[src/rtl/regfile_pkg.sv]
// regfile_pkg: shared constants for the register-file writeback path.
//   DATA_W / ADDR_W / NUM_REGS : register file geometry (8 x 16-bit)
//   REG_ZERO                   : hardwired-zero register index
//   GNT_ALU / GNT_MEM          : grant-id encodings for the two requesters
package regfile_pkg;

  localparam int DATA_W   = 16;
  localparam int ADDR_W   = 3;
  localparam int NUM_REGS = 8;

  localparam logic [2:0] REG_ZERO = 3'd0;

  localparam logic GNT_ALU = 1'b0;
  localparam logic GNT_MEM = 1'b1;

endpackage

[src/rtl/rr_arbiter2.sv]
// rr_arbiter2: two-input writeback grant logic with a last-grant register.
// Ports:
//   clk, reset_n      : clock and asynchronous active-low reset
//   stall             : suppresses all grants while high
//   valid0, valid1    : request valids (0 = ALU, 1 = memory/load)
//   gnt0, gnt1        : combinational one-hot (or zero) grants
// FIXED_PRIO = 0 alternates on conflict; FIXED_PRIO = 1 always favours 0.
module rr_arbiter2
  import regfile_pkg::*;
#(
  parameter int FIXED_PRIO = 0
) (
  input  logic clk,
  input  logic reset_n,
  input  logic stall,
  input  logic valid0,
  input  logic valid1,
  output logic gnt0,
  output logic gnt1
);

  logic last_grant_r;
  logic gnt0_s;
  logic gnt1_s;

  // Grant selection from current valids, stall and previous winner.
  always_comb begin
    gnt0_s = 1'b0;
    gnt1_s = 1'b0;
    if (stall) begin
      gnt0_s = 1'b0;
      gnt1_s = 1'b0;
    end else if (valid0 && valid1) begin
      if (FIXED_PRIO != 0) begin
        gnt0_s = 1'b1;
      end else if (last_grant_r == GNT_MEM) begin
        gnt0_s = 1'b1;
      end else begin
        gnt1_s = 1'b1;
      end
    end else begin
      gnt0_s = valid0;
      gnt1_s = valid1;
    end
  end

  // Remember the winner of each transfer; reset favours requester 0 first.
  always_ff @(posedge clk or negedge reset_n) begin
    if (!reset_n) begin
      last_grant_r <= GNT_MEM;
    end else if (gnt0_s) begin
      last_grant_r <= GNT_ALU;
    end else if (gnt1_s) begin
      last_grant_r <= GNT_MEM;
    end else begin
      last_grant_r <= last_grant_r;
    end
  end

  assign gnt0 = gnt0_s;
  assign gnt1 = gnt1_s;

endmodule

[src/rtl/regfile_wb_arbiter.sv]
// regfile_wb_arbiter: shares the register file write port between the ALU
// (requester 0) and the load path (requester 1), registering the granted
// write into an output stage that drives regWrite/writeReg/writeData.
// Ports:
//   clk, reset_n                 : clock, asynchronous active-low reset
//   stall_i                      : blocks grants, output stage goes idle
//   req0_* / req1_*              : valid/addr/data in, ready (grant) out
//   rf_we, rf_addr, rf_data      : registered write to the register file
//   grant_id                     : which requester produced rf_*
//   conflict_cnt                 : saturating count of both-valid cycles
// Optional (macro REGFILE_WB_FWD_EN): fwd_raddr1/2 in, fwd_hit1/2 and
// fwd_data out, for decode to bypass the write in flight.
module regfile_wb_arbiter
  import regfile_pkg::*;
#(
  parameter int DATA_W     = regfile_pkg::DATA_W,
  parameter int ADDR_W     = regfile_pkg::ADDR_W,
  parameter int FIXED_PRIO = 0
) (
  input  logic              clk,
  input  logic              reset_n,
  input  logic              stall_i,
  input  logic              req0_valid,
  input  logic [ADDR_W-1:0] req0_addr,
  input  logic [DATA_W-1:0] req0_data,
  output logic              req0_ready,
  input  logic              req1_valid,
  input  logic [ADDR_W-1:0] req1_addr,
  input  logic [DATA_W-1:0] req1_data,
  output logic              req1_ready,
`ifdef REGFILE_WB_FWD_EN
  input  logic [ADDR_W-1:0] fwd_raddr1,
  input  logic [ADDR_W-1:0] fwd_raddr2,
  output logic              fwd_hit1,
  output logic              fwd_hit2,
  output logic [DATA_W-1:0] fwd_data,
`endif
  output logic              rf_we,
  output logic [ADDR_W-1:0] rf_addr,
  output logic [DATA_W-1:0] rf_data,
  output logic              grant_id,
  output logic [7:0]        conflict_cnt
);

  localparam logic [ADDR_W-1:0] ZERO_IDX = ADDR_W'(REG_ZERO);

  logic              gnt0_s;
  logic              gnt1_s;
  logic              xfer_s;
  logic              sel_s;
  logic [ADDR_W-1:0] wr_addr_s;
  logic [DATA_W-1:0] wr_data_s;
  logic              conflict_s;

  logic              rf_we_r;
  logic [ADDR_W-1:0] rf_addr_r;
  logic [DATA_W-1:0] rf_data_r;
  logic              grant_id_r;
  logic [7:0]        conflict_cnt_r;

  rr_arbiter2 #(
    .FIXED_PRIO(FIXED_PRIO)
  ) u_arb (
    .clk    (clk),
    .reset_n(reset_n),
    .stall  (stall_i),
    .valid0 (req0_valid),
    .valid1 (req1_valid),
    .gnt0   (gnt0_s),
    .gnt1   (gnt1_s)
  );

  // Mux the granted request toward the output stage.
  always_comb begin
    xfer_s     = gnt0_s | gnt1_s;
    sel_s      = GNT_ALU;
    wr_addr_s  = req0_addr;
    wr_data_s  = req0_data;
    conflict_s = req0_valid & req1_valid & ~stall_i;
    if (gnt1_s) begin
      sel_s     = GNT_MEM;
      wr_addr_s = req1_addr;
      wr_data_s = req1_data;
    end else begin
      sel_s     = GNT_ALU;
      wr_addr_s = req0_addr;
      wr_data_s = req0_data;
    end
  end

  // Output stage: capture the transfer; writes to r0 are accepted but dropped.
  always_ff @(posedge clk or negedge reset_n) begin
    if (!reset_n) begin
      rf_we_r    <= 1'b0;
      rf_addr_r  <= '0;
      rf_data_r  <= '0;
      grant_id_r <= GNT_ALU;
    end else if (xfer_s) begin
      rf_we_r    <= (wr_addr_s != ZERO_IDX);
      rf_addr_r  <= wr_addr_s;
      rf_data_r  <= wr_data_s;
      grant_id_r <= sel_s;
    end else begin
      rf_we_r    <= 1'b0;
      rf_addr_r  <= rf_addr_r;
      rf_data_r  <= rf_data_r;
      grant_id_r <= grant_id_r;
    end
  end

  // Saturating conflict counter; stalled cycles do not count.
  always_ff @(posedge clk or negedge reset_n) begin
    if (!reset_n) begin
      conflict_cnt_r <= 8'd0;
    end else if (conflict_s && (conflict_cnt_r != 8'hFF)) begin
      conflict_cnt_r <= conflict_cnt_r + 8'd1;
    end else begin
      conflict_cnt_r <= conflict_cnt_r;
    end
  end

  assign req0_ready   = gnt0_s;
  assign req1_ready   = gnt1_s;
  assign rf_we        = rf_we_r;
  assign rf_addr      = rf_addr_r;
  assign rf_data      = rf_data_r;
  assign grant_id     = grant_id_r;
  assign conflict_cnt = conflict_cnt_r;

`ifdef REGFILE_WB_FWD_EN
  // r0 never forwards: its reads are hardwired to zero in the register file.
  assign fwd_hit1 = rf_we_r && (rf_addr_r == fwd_raddr1) && (fwd_raddr1 != ZERO_IDX);
  assign fwd_hit2 = rf_we_r && (rf_addr_r == fwd_raddr2) && (fwd_raddr2 != ZERO_IDX);
  assign fwd_data = rf_data_r;
`endif

endmodule
[config.mk]
export PLATFORM = ihp-sg13g2
export DESIGN_NAME = regfile_wb_arbiter
export DESIGN_NICKNAME = d
export VERILOG_FILES = /design/src/rtl/regfile_pkg.sv /design/src/rtl/rr_arbiter2.sv /design/src/rtl/regfile_wb_arbiter.sv
export SDC_FILE = /design/constraint.sdc
export NUM_CORES = 1
export LEC_CHECK = 0
export ABC_CLOCK_PERIOD_IN_PS = 2500
export BUFFER_PORTS_ARGS = -buffer_cell sg13g2_buf_2
export CORE_MARGIN = 25
export CORE_UTILIZATION = 52
export CTS_CLUSTER_DIAMETER = 200
export DETAILED_ROUTE_END_ITERATION = 10
export PLACE_DENSITY = 0.87
export SLEW_MARGIN = 20
export SYNTH_ARGS = -nofsm -noshare
export SYNTH_HDL_FRONTEND = slang
export SYNTH_HIERARCHICAL = 1
export SYNTH_SLANG_ARGS = --single-unit
[constraint.sdc]
create_clock -name clk -period 2.5 [get_ports clk]
set_input_delay 0.5 -clock clk [delete_from_list [all_inputs] [get_ports clk]]
set_output_delay 0.5 -clock clk [all_outputs]
set_load 0.01 [all_outputs]
# == Word level (Yosys, flattened, before mapping) ==
# Cells that the tools add are included.
# W data, S select, Z words.
# classes
bitwise_logic,4
eq_ne,1
n_reduce_logical,4
n_mux,12
add_sub_neg,1
# op_table
cell,n
$mux W16,1
$mux W1,10
$add A8 B1 Y8 const B,1
$ne A8 B8 Y1 const B,1
$mux W3,1
$reduce_bool A3 Y1,1
$and A1 B1 Y1,2
$logic_and A1 B1 Y1,2
$reduce_bool A2 Y1,1
$not A1 Y1,1
$or A1 B1 Y1,1
# word_totals
output_inout_bits,31
register_bits,30
in_bits,43

# == Depth between registers and ports, before layout ==
# Gate-level depths: netlist of run 1.
# depth
depth_word,6
ltp_mapped,6
mapped_depth_nobuf,5

# == By module ==
# Netlist of run 1, hierarchy kept.
# by_module_without_submodules
mod,cells_each,n_inst,area_per_inst_um2
regfile_wb_arbiter,153,1,2556.5
rr_arbiter2,8,1,119.8

# == Worst setup path after synthesis of run 1 ==
# No wires, ideal clock.
# synth_timing
path_type,in2reg
from,in stall_i
to,"reg rf_data_r[14], in the netlist rf_data[14]"
arrival_time_ps,1085
setup_ps,128
path_buffers,2
setup_slack_ps,1286
cell_stages,6
path_cell_list,nand2b_1 > a21oi_1 > buf_1 > buf_1 > nand2_1 > o21ai_1
# synth_via
elab_chain_cells,2
word_cells_on_any_way,4
cone_classes,mux (3); bitwise (1)
# synth_rtl
element,line_no,source
"start, declared",regfile_wb_arbiter.sv:22,"input logic stall_i,"
$mux W1 (*),rr_arbiter2.sv:30,if (stall) begin
named net req1_ready,regfile_wb_arbiter.sv:30,"output logic req1_ready,"
$mux W16 / $or A1 B1 Y1 (equally long branches),"regfile_wb_arbiter.sv:80, regfile_wb_arbiter.sv:75",
"end signal, assigned",regfile_wb_arbiter.sv:101,rf_data_r <= wr_data_s;
"end signal, assigned",regfile_wb_arbiter.sv:106,rf_data_r <= rf_data_r;
"end, declared",regfile_wb_arbiter.sv:57,logic [DATA_W-1:0] rf_data_r;
# Mark *: on every way through the listed nets, which the timed path passes. The rest lies on a longest branch.
# A chain may end at the register's enable or synchronous reset.

# == Final worst setup path of run 1 ==
# layout_timing
from,in stall_i
to,out req1_ready
# layout_via
elab_chain_cells,1
# layout_rtl
element,line_no
$mux W1,rr_arbiter2.sv:30
"end, declared",regfile_wb_arbiter.sv:30
# No other way between the ends.

==> results.ini, run 1 <==
[status]
status = finished clean

[cells_and_area]
fillers = 224
area_delta_synth_final_pct = 31.66
final_cells = 251
final_cell_area_um2 = 3524
drive_gt1_frac = 0.3426
layout_commonest_cell = buf_2
most-common-layout-cells = buf_2 (73), dfrbpq_1 (30), nand2_1 (25)
multiInputGateArea_um2 = 1107
fin_util = 0.7290
antenna_cells = 0
fin_nets = 294
ff_latch_area_um2 = 1470

[routing]
vias = 1377
routed_wl_um = 6479
metal2_length_um = 3928
dr.pass1.iters = 4
wl_per_cell_um = 25.81
top_layer_used = Metal5
drc = 0
wl_metal4_um = 114
drtIter0Drc = 111
viasPerCell = 5.486
metal3_length_um = 2414
antenna_left = 0

[worst_setup_path]
worst_ep_required_time_ps = 2000
path_class = in -> out
slowest_stage = a21oi_1
crit_top_cell = buf_2
crit_path_cell_trace = buf_2 -> nand2b_1 -> a21oi_1 -> buf_2
path_max_fanout = 5
timing.rr.start = u_arb/last_grant_r
worstPathArrival_ps = 960
endpoint_kind = output port
cpPeakStageDelay_ps = 160
cp-startpoint = stall_i
rr_worst_depth = 8
crit_path_start_kind = input pin

[sta]
finalSetupViolCount = 0
setup_ws_ps = 1036
slew_headroom = 0.8520
maxSlewViolCount = 0
rsz0062_at_grt = no
final.setup_skew_ps = 3.747
fanout_violations = 0
fin_crit_ps = 1464
setup_tns_ps = 0
worst_pin_slew_ps = 371.1
final-hold-violation-count = 0
period_share = 0.5854
timing.fmax_ghz = 0.6833

[clock_tree]
cts_buffer_depth = 2
cts-buffers-inserted = 9
htreeDepth = 3
clk_latency_ps = 210
cts-resized-gates = 0
clk_pin_slew_ps = 40
cts_tree = built
cts_hold_buf = 0
ctsRootBufferMaster = buf_4
cts_setup_buffers = 0
cts_sinks = 30

[power]
cellPowerDensity_nw_per_um2 = 376.7
leakage_nw = 104.8
irDropWorstVdd_mv = 3.572

[placed_design]
postPlaceCellArea_um2 = 3382
portBuffers = 73
dp_slack_ps = 882.3
dp_hpwl_um = 5525
place.gp.congestion = 0.5318
place_inst = 240

[synth]
synth_nets = 204
yosys.area_share.simple = 0.2088
synth_cell_types = 21
synth_area_leaders = dfrbpq_1 (55%), a21oi_1 (7.8%), and2_1 (7.1%), o21ai_1 (7.1%), nand2_1 (6.8%)
synth_comb_area_leader = simple AND/OR/NAND/NOR gates
synthMuxAreaShare = 0.04136
synth_top_cell_by_area = dfrbpq_1
syn_inst = 161
synth-seq-area-share = 0.5492
avgSynthCellArea_um2 = 16.62
synth_xor_area_frac = 0
synth-seq-cells = 30
synth_compound_area_frac = 0.1634
yosysTopAreaCellShare = 0.5492
synthesis.area_um2 = 2676
ys_warn_count = 4

[global_routing]
grt-ovfl-total = 0
grt_pass1_wl_um = 9381
grt_pass1_vias = 1371
grt_max_degree = 9
antenna_found_initial = 0
grt_use_total = 0.06113

[floorplanning]
die_x_um = 121.7
pin_count = 74
num_rows = 18
taps = 0
initial_utilization = 0.5537
dieArea_um2 = 14820
die_h_um = 121.7
core_um2 = 4834

[hold_path]
hold_class = reg -> reg
holdPathStages = 1
holdCritStartpoint = grant_id

[flow_run]
maxCapViolCount = 0

==> area by class of cell <==
type / count / area share
flip-flops and latches: 30 / 0.4171
clock inverters: 2 / 0.003090
multi-input cells: 116 / 0.3141
repair buffers: 89 / 0.2209
clock buffers: 9 / 0.03708
inverters: 5 / 0.007724
==> critical path: cells and delay by family <==
kind            cells  cell delay (ps)
compound gates      1              160
simple gates        1              100
buf+inv             2              210
==> synth_stat cells <==
library cell and instances:
nor2_1 2, or3_1 1, nand2b_1 3, nand4_1 2
buf_1 10, inv_1 5, nor4_1 1, nor2b_2 1
a21o_1 3, mux2_1 5, a21oi_1 23, dfrbpq_1 30
and2_1 21, and4_1 1, nor3_2 2, nand3b_1 1
nand2_1 25, nor3_1 2, nor2b_1 1, o21ai_1 21
mux2_2 1
==> cells by family (layout without fill, tap and decap cells) <==
group	count (synthesis)	in the layout
buf+inv	15	105
mux	6	6
simple gates	63	63
compound gates	47	47
flops	30	30
==> final timing paths <==
kind / endpoint / slack, ps
max in group asynchronous: rf_data[9] / 1490
setup reg to reg: rf_addr[2] / 1290
hold / removal: grant_id / 320
setup / recovery: req1_ready / 1040
hold reg to reg: grant_id / 320
min in group asynchronous: rf_data[6] / 500
==> routing by layer <==
layer | GRT usage | up-vias
Metal5 | 0 | -
Metal4 | 0 | 3
Metal3 | 0.07912 | 25
Metal2 | 0.1775 | 597
Metal1 | - | 752
==> sequential cells by signal, summed over array words and instances (netlist names) <==
register and count:
rf_data 16, conflict_cnt 8, rf_addr 3, grant_id 1, rf_we 1, u_arb/last_grant_r 1
==> report_power, final <==
part           internal, mW  switching, mW
Clock                 0.134          0.107
Sequential            0.779         0.0497
Combinational         0.131          0.127
Total                  1.04          0.284
==> through the flow <==
step | hold WS [ps] | power, mW
CTS | 323.5 | 1.339
floorplan | 322.7 | 0.9522
detailed placement | 313.4 | 1.098
global placement | 308.9 | 1.088
finish | 323.5 | 1.327
global route | 337.8 | 1.391
Note: power is estimated with default switching activity, not from simulation.
==> inputs of run 2 (changes only) <==
- ABC_CLOCK_PERIOD_IN_PS: 2500 -> 1200
- CORE_ASPECT_RATIO: unset -> 0.7
- CORE_UTILIZATION: 52 -> 43
- PLACE_DENSITY: 0.87 -> 0.77
- clock period: 2.5 -> 1.2 ns (I/O delays scaled with it)
==> results.ini, run 2 (synthesized netlist as in run 1, its figures left out) <==
[routing]
routed_wl_um = 6908  ; was 6479 um
wl_per_cell_um = 27.09  ; was 25.81 um
drc = 0  ; unchanged
antenna_left = 0  ; unchanged
viasPerCell = 5.549  ; was 5.486
dr.pass1.iters = 4  ; unchanged
vias = 1415  ; was 1377
drtIter0Drc = 46  ; was 111

[placed_design]
place.gp.congestion = 0.5607  ; was 0.5318
portBuffers = 73  ; unchanged
dp_hpwl_um = 5699  ; was 5525 um
postPlaceCellArea_um2 = 3469  ; was 3382 um^2

[sta]
worst_pin_slew_ps = 233.3  ; was 371.1 ps
final.setup_skew_ps = 2.676  ; was 3.747 ps
fanout_violations = 0  ; unchanged
rsz0062_at_grt = no  ; unchanged
fin_crit_ps = 1080
whs_ps = 181.2  ; was 323.5 ps
final-hold-violation-count = 0  ; unchanged
timing.fmax_ghz = 0.9256
finalSetupViolCount = 0  ; unchanged
period_share = 0.9003
slew_headroom = 0.9069  ; was 0.8520
setup_tns_ps = 0  ; unchanged
maxSlewViolCount = 0  ; unchanged

[floorplanning]
taps = 0  ; unchanged
initial_utilization = 0.4449  ; was 0.5537
core_um2 = 6015  ; was 4834 um^2
pin_count = 74  ; unchanged
die_x_um = 144.3  ; was 121.7 um
die_h_um = 116.0  ; was 121.7 um
dieArea_um2 = 16740  ; was 14820 um^2
num_rows = 17  ; was 18

[worst_setup_path]
reg2reg_slack_ps = 250  ; was 1290 ps
crit_path_start_kind = flip-flop  ; was input pin
endpoint_kind = output port  ; unchanged
worstPathArrival_ps = 840  ; was 960 ps
path_max_fanout = 7  ; was 5
slowest_stage = dfrbpq_1  ; was a21oi_1
crit_path_cell_trace = nand2_1 -> and2_1 -> buf_1 -> buf_2  ; was buf_2 -> nand2b_1 -> a21oi_1 -> buf_2
path_class = reg -> out  ; was in -> out
cpPeakStageDelay_ps = 190  ; was 160 ps
worst_ep_required_time_ps = 960  ; was 2000 ps

[clock_tree]
cts-buffers-inserted = 9  ; unchanged
htreeDepth = 3  ; unchanged
clk_pin_slew_ps = 40  ; about the same
cts_sinks = 30  ; unchanged
ctsRootBufferMaster = buf_4  ; unchanged
clk_latency_ps = 220  ; was 210 ps
cts_tree = built  ; unchanged
cts_setup_buffers = 0  ; unchanged
cts_hold_buf = 0  ; unchanged
cts-resized-gates = 0  ; unchanged
cts_buffer_depth = 2  ; unchanged

[power]
leakage_nw = 169.9  ; was 104.8 nW
irDropWorstVdd_mv = 6.969  ; was 3.572 mV
cellPowerDensity_nw_per_um2 = 776.2  ; was 376.7 nW/um^2

[global_routing]
antenna_found_initial = 0  ; unchanged
grt_use_total = 0.05645  ; was 0.06113
grt_pass1_vias = 1496  ; was 1371
grt_max_degree = 9  ; unchanged
grt_pass1_wl_um = 10370  ; was 9381 um
grt-ovfl-total = 0  ; unchanged

[cells_and_area]
drive_gt1_frac = 0.3569  ; was 0.3426
most-common-layout-cells = buf_2 (74), dfrbpq_1 (30), nand2_1 (25)  ; was buf_2 (73), dfrbpq_1 (30), nand2_1 (25)
multiInputGateArea_um2 = 1107  ; unchanged
largest_register_ffs = 16  ; unchanged
ff_latch_area_um2 = 1470  ; unchanged
fin_nets = 298  ; was 294
final_cell_area_um2 = 3611  ; was 3524 um^2
antenna_cells = 0  ; unchanged
fillers = 340  ; was 224
area_delta_synth_final_pct = 34.92  ; was 31.66%
layout_commonest_cell = buf_2  ; unchanged

[flow_run]
maxCapViolCount = 0  ; unchanged

[status]
status = finished clean  ; unchanged

[hold_path]
hold_class = in -> reg  ; was reg -> reg

## run 2: worst paths after layout
kind / from / endpoint / cells after the start
max: u_arb/last_grant_r / req0_ready / 4
min: req1_data[4] / rf_data[4] / 3
max reg2reg: u_arb/last_grant_r / rf_data[12] / 6
min reg2reg: grant_id / grant_id / 1
max in group asynchronous: reset_n / conflict_cnt[4] / 2
min in group asynchronous: reset_n / rf_data[5] / 1
## run 2: routing by layer
metal   wire [um]  global-route usage
Metal5          0                   0
Metal3       3064             0.09078
Metal4        139                   0
Metal2       3704              0.1407
## run 2: worst max-delay path: cells and delay by family, from the launching register on
kind	cells	cell delay (ps)
AND/OR/NAND/NOR	2	170
buffers and inverters	2	270
flip-flops	1	190
## run 2: report_power, final
part           switching, mW  total (mW)  internal [mW]
sequential             0.106        1.73           1.62
clock                  0.242       0.521          0.279
combinational          0.267       0.553          0.286
total                  0.614        2.80           2.19
## run 2: area by class of cell
type                            instances  area share
Multi-Input combinational cell        116      0.3065
Sequential cell                        30      0.4070
Inverter                                5    0.007538
Clock inverter                          2    0.003015
Clock buffer                            9     0.03618
Timing Repair Buffer                   93      0.2397
## run 2: metrics by stage
step	cells	setup slack [ps]	total power, mW	utilization
6_report	255	119.6	2.802	0.6003
5_1_grt	255	26.47	2.941	0.6003
4_1_cts	255	91.55	2.828	0.6003
3_5_place_dp	244	104.2	2.307	0.5768
3_3_place_gp	244	133.3	2.292	0.5768
2_1_floorplan	161	246.3	1.984	-
==> inputs of run 3 (changes only) <==
- ABC_CLOCK_PERIOD_IN_PS: 1200 -> 1090
- CORE_UTILIZATION: 43 -> 48
- PLACE_DENSITY: 0.77 -> 0.81
- clock period: 1.2 -> 1.09 ns (I/O delays scaled with it)
==> results.ini, run 3 (synthesized netlist as in run 1, its figures left out) <==
[global_routing]
antenna_found_initial = 0  ; unchanged
grt_pass1_wl_um = 9900  ; was 10370 um
grt-ovfl-total = 0  ; unchanged
grt_max_degree = 9  ; unchanged
grt_pass1_vias = 1413  ; was 1496
grt_use_total = 0.05946  ; was 0.05645

[power]
intPower_mw = 2.410  ; was 2.188 mW
p_seq_frac = 0.620  ; was 0.617
irDropWorstVdd_mv = 8.032  ; was 6.969 mV
p_sw_mw = 0.6730  ; was 0.6145 mW
finalPower_mw = 3.083  ; was 2.802 mW
cellPowerDensity_nw_per_um2 = 851.2  ; was 776.2 nW/um^2
leakage_nw = 130.1  ; was 169.9 nW
swShare = 0.2183  ; was 0.2193
clkPwrFrac = 0.183  ; was 0.186
comb_power_share = 0.197  ; about the same

[cells_and_area]
most-common-layout-cells = buf_2 (80), dfrbpq_1 (30), nand2_1 (25)  ; was buf_2 (74), dfrbpq_1 (30), nand2_1 (25)
drive_gt1_frac = 0.3774  ; was 0.3569
fin_nets = 300  ; was 298
layout_commonest_cell = buf_2  ; unchanged
final_cell_area_um2 = 3622  ; was 3611 um^2
antenna_cells = 0  ; unchanged
multiInputGateArea_um2 = 1109  ; was 1107 um^2
ff_latch_area_um2 = 1470  ; unchanged
fillers = 281  ; was 340
largest_register_ffs = 16  ; unchanged
area_delta_synth_final_pct = 35.32  ; was 34.92%

[clock_tree]
cts_buffer_depth = 2  ; unchanged
clk_latency_ps = 220  ; about the same
cts_tree = built  ; unchanged
htreeDepth = 3  ; unchanged
clk_pin_slew_ps = 40  ; about the same
cts-buffers-inserted = 9  ; unchanged
cts_sinks = 30  ; unchanged
ctsRootBufferMaster = buf_4  ; unchanged

[worst_setup_path]
crit_path_start_kind = flip-flop  ; unchanged
worstSetupEndpoint = req0_ready  ; unchanged
path_class = reg -> out  ; unchanged
rr_worst_depth = 4  ; was 6
path_max_fanout = 6  ; was 7
endpoint_kind = output port  ; unchanged
r2r_end = conflict_cnt[4]  ; was rf_data[12]
worst_ep_required_time_ps = 870  ; was 960 ps
reg2reg_slack_ps = 140  ; was 250 ps
worstPathArrival_ps = 770  ; was 840 ps
timing.rr.start = conflict_cnt[1]  ; was u_arb/last_grant_r
cp-startpoint = u_arb/last_grant_r  ; unchanged

[routing]
antenna_left = 0  ; unchanged
viasPerCell = 5.498  ; was 5.549
drtIter0Drc = 53  ; was 46
vias = 1413  ; was 1415
routed_wl_um = 6664  ; was 6908 um
dr.pass1.iters = 4  ; unchanged
wl_per_cell_um = 25.93  ; was 27.09 um
drc = 0  ; unchanged

[sta]
fanout_violations = 0  ; unchanged
final-hold-violation-count = 0  ; unchanged
worst_pin_slew_ps = 241.9  ; was 233.3 ps
setup_tns_ps = 0  ; unchanged
final.setup_skew_ps = 4.682  ; was 2.676 ps
maxSlewViolCount = 0  ; unchanged
rsz0062_at_grt = no  ; unchanged
slew_headroom = 0.9035  ; was 0.9069
period_share = 0.9088
timing.fmax_ghz = 1.010
finalSetupViolCount = 0  ; unchanged
fin_crit_ps = 990.6

[placed_design]
portBuffers = 73  ; unchanged
place.gp.congestion = 0.5993  ; was 0.5607
dp_hpwl_um = 5692  ; was 5699 um
postPlaceCellArea_um2 = 3476  ; was 3469 um^2

[floorplanning]
core_um2 = 5371  ; was 6015 um^2
die_h_um = 112.5  ; was 116.0 um
num_rows = 16  ; was 17
dieArea_um2 = 15660  ; was 16740 um^2
taps = 0  ; unchanged
initial_utilization = 0.4983  ; was 0.4449
die_x_um = 139.2  ; was 144.3 um
pin_count = 74  ; unchanged

[flow_run]
maxCapViolCount = 0  ; unchanged

[hold_path]
hold_class = in -> reg  ; unchanged

[status]
status = finished clean  ; unchanged

[run 3: changes by cell type in the layout (fill, tap and decap cells not counted), sizes merged]
cell,change
buf,+2
[run 3: layer usage]
layer | vias up | global-route usage | routed length [um]
Metal1 | 757 | - | -
Metal2 | 646 | 0.1487 | 3667
Metal3 | 10 | 0.09581 | 2948
Metal4 | 0 | 0 | 48
Metal5 | - | 0 | 0
[run 3: worst min-delay path by stage]
stage	start	to	slack [ps]	cells past startpoint
after floorplan	req1_data[14]	rf_data[14]	310	2
after global placement	grant_id	grant_id	310	1
after detailed placement	grant_id	grant_id	320	1
after CTS	req1_data[5]	rf_data[5]	150	3
after global routing	req1_data[0]	rf_data[0]	140	3
final	req1_data[15]	rf_data[15]	160	3
[run 3: area by class of cell]
cell class / count / share of cell area
clock buffers: 9 / 0.03607
clock inverters: 2 / 0.003006
inverters: 5 / 0.007515
multi-input cells: 116 / 0.3061
flip-flops and latches: 30 / 0.4058
repair buffers: 95 / 0.2415
[run 3: critical path: stages (launching register included)]
cell,delay (ps)
dfrbpq_1,210
nand2_1,60
and2_2,110
buf_2,100
buf_2,90
[run 3: power by group through the flow]
stage / clock network (mW) / logic, mW / registers, mW
after global placement: 0 / 0.603 / 1.92
after detailed placement: 0 / 0.622 / 1.92
after floorplan: 0 / 0.241 / 1.94
final: 0.565 / 0.608 / 1.91
after CTS: 0.578 / 0.621 / 1.91
after global routing: 0.620 / 0.674 / 1.94
[run 3: through the flow]
stage / utilization / instances / worst slack [ps] / hold slack, ps
final: 0.6743 / 257 / 99.41 / 161.7
after global placement: 0.6473 / 246 / 66.08 / 313.0
after floorplan: - / 161 / 158.3 / 313.6
after detailed placement: 0.6473 / 246 / 25.42 / 316.2
after global routing: 0.6743 / 257 / 9.936 / 144.0
after CTS: 0.6736 / 257 / 12.25 / 150.7
[run 3: repair_timing]
item | 4_1_cts | 5_1_grt
hold buffers | 0 | 0
setup endpoints to repair | 0 | 1
setup buffers | 0 | 0
resized for setup | 0 | 2
